### src/rtl/prf_gen.sv
// Pulse-repetition timing generator: produces the prf gate, the delayed tr window,
// the ct calibration window and one-cycle edge strobes for prf and tr.
module prf_gen #(
  parameter int CNT_W = 32,
  parameter int CT_W  = 64
) (
  input  logic             clk,
  input  logic             rst,
  input  logic             update,
  input  logic [CNT_W-1:0] pulse_clock_num,
  input  logic [CNT_W-1:0] sweep_clock_num,
  input  logic [CNT_W-1:0] ys_clock_num,
  input  logic [CT_W-1:0]  ct_clock_num,
  output logic             tr,
  output logic [1:0]       tr_edge,
  output logic             prf,
  output logic [1:0]       prf_edge,
  output logic             ct
);

  typedef enum logic {IDLE, RUN} state_t;

  state_t           state_q, state_d;
  logic [CNT_W-1:0] p_q, p_d, s_q, s_d, y_q, y_d;
  logic [CT_W-1:0]  c_q, c_d;
  logic [CNT_W-1:0] pend_p_q, pend_p_d, pend_s_q, pend_s_d, pend_y_q, pend_y_d;
  logic [CT_W-1:0]  pend_c_q, pend_c_d;
  logic             restart_q, restart_d;
  logic [CNT_W-1:0] cnt_q, cnt_d;
  logic [CT_W-1:0]  ctc_q, ctc_d;
  logic             prf_q, prf_d, tr_q, tr_d, ct_q, ct_d;
  logic [1:0]       prf_edge_q, prf_edge_d, tr_edge_q, tr_edge_d;

  logic             run;
  logic [CNT_W-1:0] pe;
  logic [CNT_W:0]   y_plus_pe;

  assign run = (state_q == RUN);

  // Pulse width is clipped to S-1 so that prf always has a low cycle each period.
  always_comb begin
    pe = '0;
    if (s_q >= CNT_W'(2)) begin
      pe = (p_q < s_q - CNT_W'(1)) ? p_q : s_q - CNT_W'(1);
    end
    y_plus_pe = {1'b0, y_q} + {1'b0, pe};
  end

  always_comb begin
    state_d    = state_q;
    p_d        = p_q;
    s_d        = s_q;
    y_d        = y_q;
    c_d        = c_q;
    pend_p_d   = pend_p_q;
    pend_s_d   = pend_s_q;
    pend_y_d   = pend_y_q;
    pend_c_d   = pend_c_q;
    restart_d  = 1'b0;
    cnt_d      = cnt_q;
    ctc_d      = ctc_q;

    prf_d = run & (cnt_q < pe);
    tr_d  = run & (cnt_q >= y_q) & ({1'b0, cnt_q} < y_plus_pe) & (cnt_q < s_q);
    ct_d  = run & (ctc_q < c_q);
    prf_edge_d = {prf_q & ~prf_d, ~prf_q & prf_d};
    tr_edge_d  = {tr_q & ~tr_d, ~tr_q & tr_d};

    if (run) begin
      cnt_d = (cnt_q == s_q - CNT_W'(1)) ? '0 : cnt_q + CNT_W'(1);
      if (ctc_q < c_q) begin
        ctc_d = ctc_q + CT_W'(1);
      end
    end

    // Inputs are captured on update and applied one cycle later, which overrides any wrap.
    if (restart_q) begin
      p_d     = pend_p_q;
      s_d     = pend_s_q;
      y_d     = pend_y_q;
      c_d     = pend_c_q;
      cnt_d   = '0;
      ctc_d   = '0;
      state_d = (pend_s_q != '0) ? RUN : IDLE;
    end

    if (update) begin
      pend_p_d  = pulse_clock_num;
      pend_s_d  = sweep_clock_num;
      pend_y_d  = ys_clock_num;
      pend_c_d  = ct_clock_num;
      restart_d = 1'b1;
    end
  end

  always_ff @(posedge clk) begin
    if (!rst) begin
      state_q    <= IDLE;
      p_q        <= '0;
      s_q        <= '0;
      y_q        <= '0;
      c_q        <= '0;
      pend_p_q   <= '0;
      pend_s_q   <= '0;
      pend_y_q   <= '0;
      pend_c_q   <= '0;
      restart_q  <= 1'b0;
      cnt_q      <= '0;
      ctc_q      <= '0;
      prf_q      <= 1'b0;
      tr_q       <= 1'b0;
      ct_q       <= 1'b0;
      prf_edge_q <= 2'b00;
      tr_edge_q  <= 2'b00;
    end else begin
      state_q    <= state_d;
      p_q        <= p_d;
      s_q        <= s_d;
      y_q        <= y_d;
      c_q        <= c_d;
      pend_p_q   <= pend_p_d;
      pend_s_q   <= pend_s_d;
      pend_y_q   <= pend_y_d;
      pend_c_q   <= pend_c_d;
      restart_q  <= restart_d;
      cnt_q      <= cnt_d;
      ctc_q      <= ctc_d;
      prf_q      <= prf_d;
      tr_q       <= tr_d;
      ct_q       <= ct_d;
      prf_edge_q <= prf_edge_d;
      tr_edge_q  <= tr_edge_d;
    end
  end

  assign prf      = prf_q;
  assign tr       = tr_q;
  assign ct       = ct_q;
  assign prf_edge = prf_edge_q;
  assign tr_edge  = tr_edge_q;

endmodule

### config.mk
export PLATFORM = asap7
export DESIGN_NAME = prf_gen
export DESIGN_NICKNAME = d
export VERILOG_FILES = /design/src/rtl/prf_gen.sv
export SDC_FILE = /design/constraint.sdc
export NUM_CORES = 1
export LEC_CHECK = 0
export BUFFER_PORTS_ARGS = -buffer_cell BUFx4_ASAP7_75t_R
export CORE_UTILIZATION = 34
export CORNER = WC
export CTS_BUF_LIST = BUFx8_ASAP7_75t_R
export DETAILED_ROUTE_END_ITERATION = 8
export HOLD_SLACK_MARGIN = 3.0
export PLACE_DENSITY = 0.59
export SYNTH_ARGS = -nofsm -noshare
export SYNTH_HDL_FRONTEND = slang
export SYNTH_SLANG_ARGS = --single-unit
### constraint.sdc
# times in ps, capacitances in fF
create_clock -name clk -period 1490 [get_ports clk]
set_input_delay 298 -clock clk [delete_from_list [all_inputs] [get_ports clk]]
set_output_delay 298 -clock clk [all_outputs]
set_load 3 [all_outputs]
==> qor.yml, run 1 <==
outcome:
  status: "finished clean"
flow_run:
  max_cap_viol_count: 0
clock_tree:
  cts_max_path_buffers: 3
  htree_levels: 2
  numCtsBuffers: 54
  ctsHoldBuffers: 0
  tritoncts: "built"
  clk_latency_ps: 133
  postCtsSetupBuffers: 0
  clkTransAtPathRegs_ps: 24
  cts_root_buf: "BUFx8"
  cts_resized: 0
  clkSinkCount: 425
timing:
  min_period_ps: 1445
  tightest_slew_ps: 254
  finalSetupViolCount: 0
  layout_setup_ws_ps: 45.0
  finalCritPeriodShare_pct: 97.0
  finalSetupTns_ps: 0
  relSlewSlack_pct: 20.6
  whs_ps: 83.3
  fmax_mhz: 692
  slew_violations: 0
  fin_skew_ps: 13.5
  rsz0062_at_grt: "no"
  hold_viol: 0
power_and_ir_drop:
  power_leakage_uw: 5.17
  power_density_nw_per_um2: 1730
  ir_worst_vdd_uv: 744
synthesis:
  synthCells: 3403
  synth_top_area_share_pct: 29.6
  ys_top_cells_by_area: "DFFHQNx1 (30%), OA211x2 (10%), NAND2x1 (9.6%), BUFx2 (8.6%), XNOR2x2 (6.2%)"
  yosysTopAreaCell: "DFFHQNx1"
  ys_ff_latch: 425
  ys_warn_count: 1
  avgSynthCellArea_um2: 0.123
  netlist_area_um2: 418
  seq_area_frac_synth_pct: 29.6
  synthDistinctLibCells: 53
  synth_nets: 3567
die:
  die_area_um2: 1370
  rows: 129
  io_pins: 170
  die_y_um: 37.1
  die_w_um: 37.1
  start_util_pct: 34.3
  coreArea_um2: 1220
worst_setup_path:
  crit_slowest_cell: "DFFHQNx1"
  rrSetupSlack_ps: 45
  reg2reg_to: "tr_edge[0]$_SDFF_PN0_"
  reg2regPathDepth: 23
  crit_required_ps: 1596
  path_class: "reg2reg"
  crit_path_frequent_cell: "OA211x2"
  cp_max_fo: 32
  r2r-start: "s_q[7]$_SDFFE_PN0P_"
  worst_setup_path_end_kind: "flop"
  timing.critical_path.from_type: "flop"
  path_cells: "AND4x1, AND4x1, NAND2x1, OA211x2, MAJx2, OA211x2, OR4x1, AO221x2, BUFx6f, BUFx2, OR3x1, AO21x1, NAND2x1, OA31x2, OA211x2, AND3x1, AOI221x1, OA211x2, OR4x1, AND4x2, AND2x2, AOI221x1, AND3x1"
  critPathArrivalTime_ps: 1551
  slowest_delay_ps: 108
final_layout:
  area_growth_syn_to_layout_pct: 1.24
  nFillCells: 5743
  layout.nets: 3316
  drive_gt1_share_pct: 40.1
  diodes: 0
global_route:
  track_usage_pct: 7.86
  overflow: 0
  grt_pass1_wl_um: 13900
  grt_max_degree: 128
  first_global_vias: 24900
worst_hold_path:
  hold_depth: 1
  hold_path_end: "ctc_q[6]$_SDFFE_PP0P_"
  min_from: "ctc_q[6]$_SDFFE_PP0P_"
  min_path_type: "reg2reg"
drt:
  first_pass_iters: 4
  initialDrtViolationCount: 750
  vias: 28300
  drc: 0
  viasPerCell: 8.04
  wire_per_inst_um: 2.65
  drt-total-wl_um: 9340
  drt.antenna.violating_nets: 0
place:
  place_ws_ps: 57.8
  dp_hpwl_um: 7190
  place.gp.congestion: 0.612
  portBuffers: 169
cells by family after synthesis:
logic type | synth area share (%)
AO/OA/AOI/OAI | 21.6
XOR/XNOR | 7.56
adder cells (fa/ha/maj) | 3.22
buffers and inverters | 12.6
flip-flops | 29.6
AND/OR/NAND/NOR | 25.3
through the flow:
step / util [%] / cell area, um^2 / total power, uW / std cells
3_5_place_dp: 33.5 / 409 / 508 / 3419
5_1_grt: 34.7 / 423 / 756 / 3519
3_3_place_gp: 33.5 / 409 / 508 / 3419
4_1_cts: 34.7 / 423 / 735 / 3519
6_report: 34.7 / 423 / 732 / 3519
2_1_floorplan: - / 418 / 495 / 3403
power breakdown:
group | leakage, uW | total, uW | internal [uW] | switching (uW)
clock | 0.257 | 232 | 131 | 100
sequential | 1.16 | 298 | 282 | 15.4
combinational | 3.75 | 203 | 103 | 95.7
flip-flops by register name (all words and copies together), names as in the netlist, 2 cells and up:
signal,count
cnt_q,32
c_q,64
pend_p_q,32
ctc_q,64
prf_edge,2
tr_edge,2
pend_s_q,32
pend_c_q,64
p_q,32
y_q,32
s_q,32
pend_y_q,32
critical path: cells and delay by family, from the launching register on:
family	cells	cell delay, ps
and+or+nand+nor	11	626
AOI/OAI and AO/OA	9	512
buffers and inverters	2	118
DFF	1	108
adders and majority gates	1	43
routing by layer:
layer	vias up	share of wire [%]	GRT usage, %	routed length, um
M5	0	2.7	1.55	251
M7	-	0	0	0
M3	1226	49	16.1	4600
M2	15900	41	18.7	3870
M1	11000	-	-	-
M6	0	0	0	0
M4	202	6.7	1.77	624
cell type report:
class	count	area [um^2]	share of cell area [%]
inverter	286	12.6	2.98
tap	323	9.42	2.23
multi-input combinational	2165	241	57.0
clock inverter	28	1.82	0.431
timing repair buffer	220	21.6	5.10
clock buffer	72	12.6	2.98
sequential	425	124	29.3
cells in the mapped netlist (all sizes together):
cell type	n
AND2	103
AND3	150
AND4	53
AND5	23
AO21	70
AO211	6
AO22	28
AO221	27
AO222	2
AO31	5
AO32	10
AO33	2
AOI21	30
AOI211	13
AOI22	13
AOI221	7
BUF	527
DFFHQN	425
FA	1
INV	286
MAJ	101
NAND2	459
NAND3	36
NOR2	48
NOR3	12
OA21	62
OA211	375
OA22	6
OA221	1
OA222	10
OA31	12
OA33	2
OAI21	52
OAI22	8
OR2	66
OR3	93
OR4	61
OR5	21
XNOR2	164
XOR2	33
cells in the final DEF, fill, tap and decap left out, drive strengths merged, types with 5 or more instances in the layout:
cell type,count
AO211,6
AOI221,7
NOR3,12
OA21,62
NAND3,36
DFFHQN,425
MAJ,101
AOI22,13
AND4,53
NOR2,48
NAND2,459
AND5,23
OR4,61
AO22,28
OAI21,52
AO31,5
OR3,93
OR5,21
OA222,10
OA31,12
BUF,292
AO21,70
AOI211,13
AO221,27
AND3,150
XNOR2,164
OA22,6
AND2,103
OAI22,8
OA211,375
XOR2,33
AO32,10
OR2,66
INV,313
AOI21,30
worst max path at each step:
stage,startpoint,endpoint,slack [ps]
floorplan,s_q[0]$_SDFFE_PN0P_,tr_edge[0]$_SDFF_PN0_,127
global placement,s_q[20]$_SDFFE_PN0P_,tr_edge[0]$_SDFF_PN0_,72
detailed placement,s_q[7]$_SDFFE_PN0P_,tr_edge[0]$_SDFF_PN0_,58
CTS,s_q[9]$_SDFFE_PN0P_,tr_edge[0]$_SDFF_PN0_,53
global route,s_q[9]$_SDFFE_PN0P_,tr_edge[0]$_SDFF_PN0_,3
finish,s_q[7]$_SDFFE_PN0P_,tr_edge[0]$_SDFF_PN0_,45
Power figures use the tool's default switching activity.
==> run 2, diff against run 1 <==
--- a/config.mk
+++ b/config.mk
@@ -5,6 +5,7 @@
 export SDC_FILE = /design/constraint.sdc
 export NUM_CORES = 1
 export LEC_CHECK = 0
+export ABC_AREA = 1
 export BUFFER_PORTS_ARGS = -buffer_cell BUFx4_ASAP7_75t_R
 export CORE_UTILIZATION = 34
 export CORNER = WC
==> qor.yml, run 2 <==
outcome:
  status: "finished clean"
synthesis:
  synth_compound_area_share_pct: 30.2
  synth-xor-area-share_pct: 5.63
  ys.flop_type: "DFFHQNx1"
  synthArstFlopShare_pct: 0
  ys_ff_latch: 425
  yosysTopAreaCell: "DFFHQNx1"
  netlist_area_um2: 427
  synth.most_common_cell: "INVx1"
  seq_area_frac_synth_pct: 29.0
  synth_nets: 3800
  avgSynthCellArea_um2: 0.118
  synth_commonest_cells: "INVx1 (524), OA21x2 (475), DFFHQNx1 (425)"
  synth_comb_area_leader: "compound AO/OA/AOI/OAI gates"
  synthDistinctLibCells: 43
  ys_warn_count: 1
  synthAdderAreaFrac_pct: 1.28
  synthCells: 3636
  ys_top_cells_by_area: "DFFHQNx1 (29%), OA21x2 (11%), NAND2x1 (6.5%), AOI21x1 (5.6%), NOR2x1 (5.5%)"
  synth-simple-area-share_pct: 24.3
  synth_top_area_share_pct: 29.0
final_layout:
  nFillCells: 6137
  reg.largest.list: "c_q (64), ctc_q (64), pend_c_q (64)"
  fin_util_pct: 36.7
  final_cell_mix: "INVx1 (527), OA21x2 (475), DFFHQNx1 (424), NAND2x1 (319), NOR2x1 (268)"
  diodes: 0
  area_growth_syn_to_layout_pct: 6.71
  layout.nets: 3831
  layout_commonest_cell: "INVx1"
  drive_gt1_share_pct: 34.7
die:
  die_y_um: 37.4
  rows: 130
  start_util_pct: 34.4
  coreArea_um2: 1240
  io_pins: 170
  die_w_um: 37.4
  die_area_um2: 1400
timing:
  hold_viol: 0
  fmax_mhz: 707
  rsz0062_at_grt: "no"
  fin_skew_ps: 14.7
  finalSetupTns_ps: 0
  slew_violations: 0
  min_period_ps: 1415
  finalSetupViolCount: 0
  tightest_slew_ps: 262
  relSlewSlack_pct: 18.0
  finalCritPeriodShare_pct: 95.0
  layout_setup_ws_ps: 75.2
clock_tree:
  postCtsSetupBuffers: 0
  numCtsBuffers: 56
  ctsHoldBuffers: 0
  cts_resized: 0
  clk_latency_ps: 138
  tritoncts: "built"
  clkSinkCount: 425
  clkTransAtPathRegs_ps: 24
  cts_root_buf: "BUFx8"
  htree_levels: 2
  cts_max_path_buffers: 3
worst_setup_path:
  cp_max_fo: 15
  cp_top_family: "simple AND/OR/NAND/NOR gates"
  slowest_delay_ps: 113
  critPathArrivalTime_ps: 1521
  worst_setup_path_end_kind: "flop"
  crit_slowest_cell: "DFFHQNx1"
  cp.depth: 36
  timing.critical_path.from_type: "flop"
  crit_required_ps: 1597
  critPathBufInv: 2
  path_class: "reg2reg"
  reg2regPathDepth: 36
global_route:
  track_usage_pct: 8.40
  grt_pass1_wl_um: 15000
  overflow: 0
  first_global_vias: 26800
  grt_max_degree: 93
drt:
  initialDrtViolationCount: 551
  wl_m2_um: 4400
  viasPerCell: 7.47
  wl_m4_um: 650
  first_pass_iters: 6
  drc: 0
  m3WireLength_um: 4650
  drt.antenna.violating_nets: 0
  vias: 30200
  wire_per_inst_um: 2.46
  drt-total-wl_um: 9950
power_and_ir_drop:
  power_uw: 824
  ir_worst_vdd_uv: 586
  power_density_nw_per_um2: 1810
  power_leakage_uw: 5.54
worst_hold_path:
  hold_depth: 1
  min_path_type: "reg2reg"
place:
  place_ws_ps: 86.6
  dp_hpwl_um: 7850
  place.gp.congestion: 0.605
  portBuffers: 169
flow_run:
  max_cap_viol_count: 0
[run 2: cells by family (layout without fill, tap and decap cells)]
family | count (synthesis) | count (layout)
AO/OA/AOI/OAI | 1179 | 1179
adder cells (fa/ha/maj) | 41 | 41
AND/OR/NAND/NOR | 1077 | 1077
XOR/XNOR | 150 | 150
buffers and inverters | 764 | 840
flip-flops | 425 | 425
[run 2: final timing paths]
kind | from | endpoint | slack (ps)
max | s_q[0]$_SDFFE_PN0P_ | tr_edge[0]$_SDFF_PN0_ | 75
min | pend_c_q[55]$_SDFFE_PN0P_ | c_q[55]$_SDFFE_PN0P_ | 74
max reg2reg | s_q[0]$_SDFFE_PN0P_ | tr_edge[0]$_SDFF_PN0_ | 75
min reg2reg | pend_c_q[55]$_SDFFE_PN0P_ | c_q[55]$_SDFFE_PN0P_ | 74
[run 2: routing by layer]
metal / share of wire, % / vias to the layer above / global-route usage (%)
M5: 2.6 / 0 / 1.73
M4: 6.5 / 192 / 1.48
M3: 47 / 1285 / 16.4
M2: 44 / 16700 / 21.2
M6: 0 / 0 / 0
M7: 0 / - / 0
M1: - / 12000 / -
[run 2: layout make-up]
| type | count | area, um^2 | share of cell area (%) |
|---|---|---|---|
| Clock buffer | 76 | 13.3 | 2.92 |
| Clock inverter | 27 | 2.23 | 0.489 |
| Inverter | 529 | 23.3 | 5.12 |
| Multi-Input combinational cell | 2447 | 262 | 57.5 |
| Sequential cell | 425 | 124 | 27.2 |
| Tap cell | 326 | 9.51 | 2.09 |
| Timing Repair Buffer | 208 | 21.3 | 4.67 |
[run 2: power by group]
group          internal (uW)  switching [uW]
registers                282            11.9
clock network            139             104
logic                    124             158
total                    544             274
[run 2: worst reg2reg max path, delay by kind of cell (launching register included)]
family	cells	stage delay [ps]
buf+inv	2	90
compound gates	8	260
flops	1	113
simple gates	26	920
[run 2: stage by stage]
step                      area [um^2]  hold slack (ps)  instances
after CTS                         455             73.7       4036
after global routing              456             77.0       4038
after detailed placement          440             79.0       3933
final                             456             73.8       4038
after floorplan                   427             74.2       3636
after global placement            440             78.6       3933
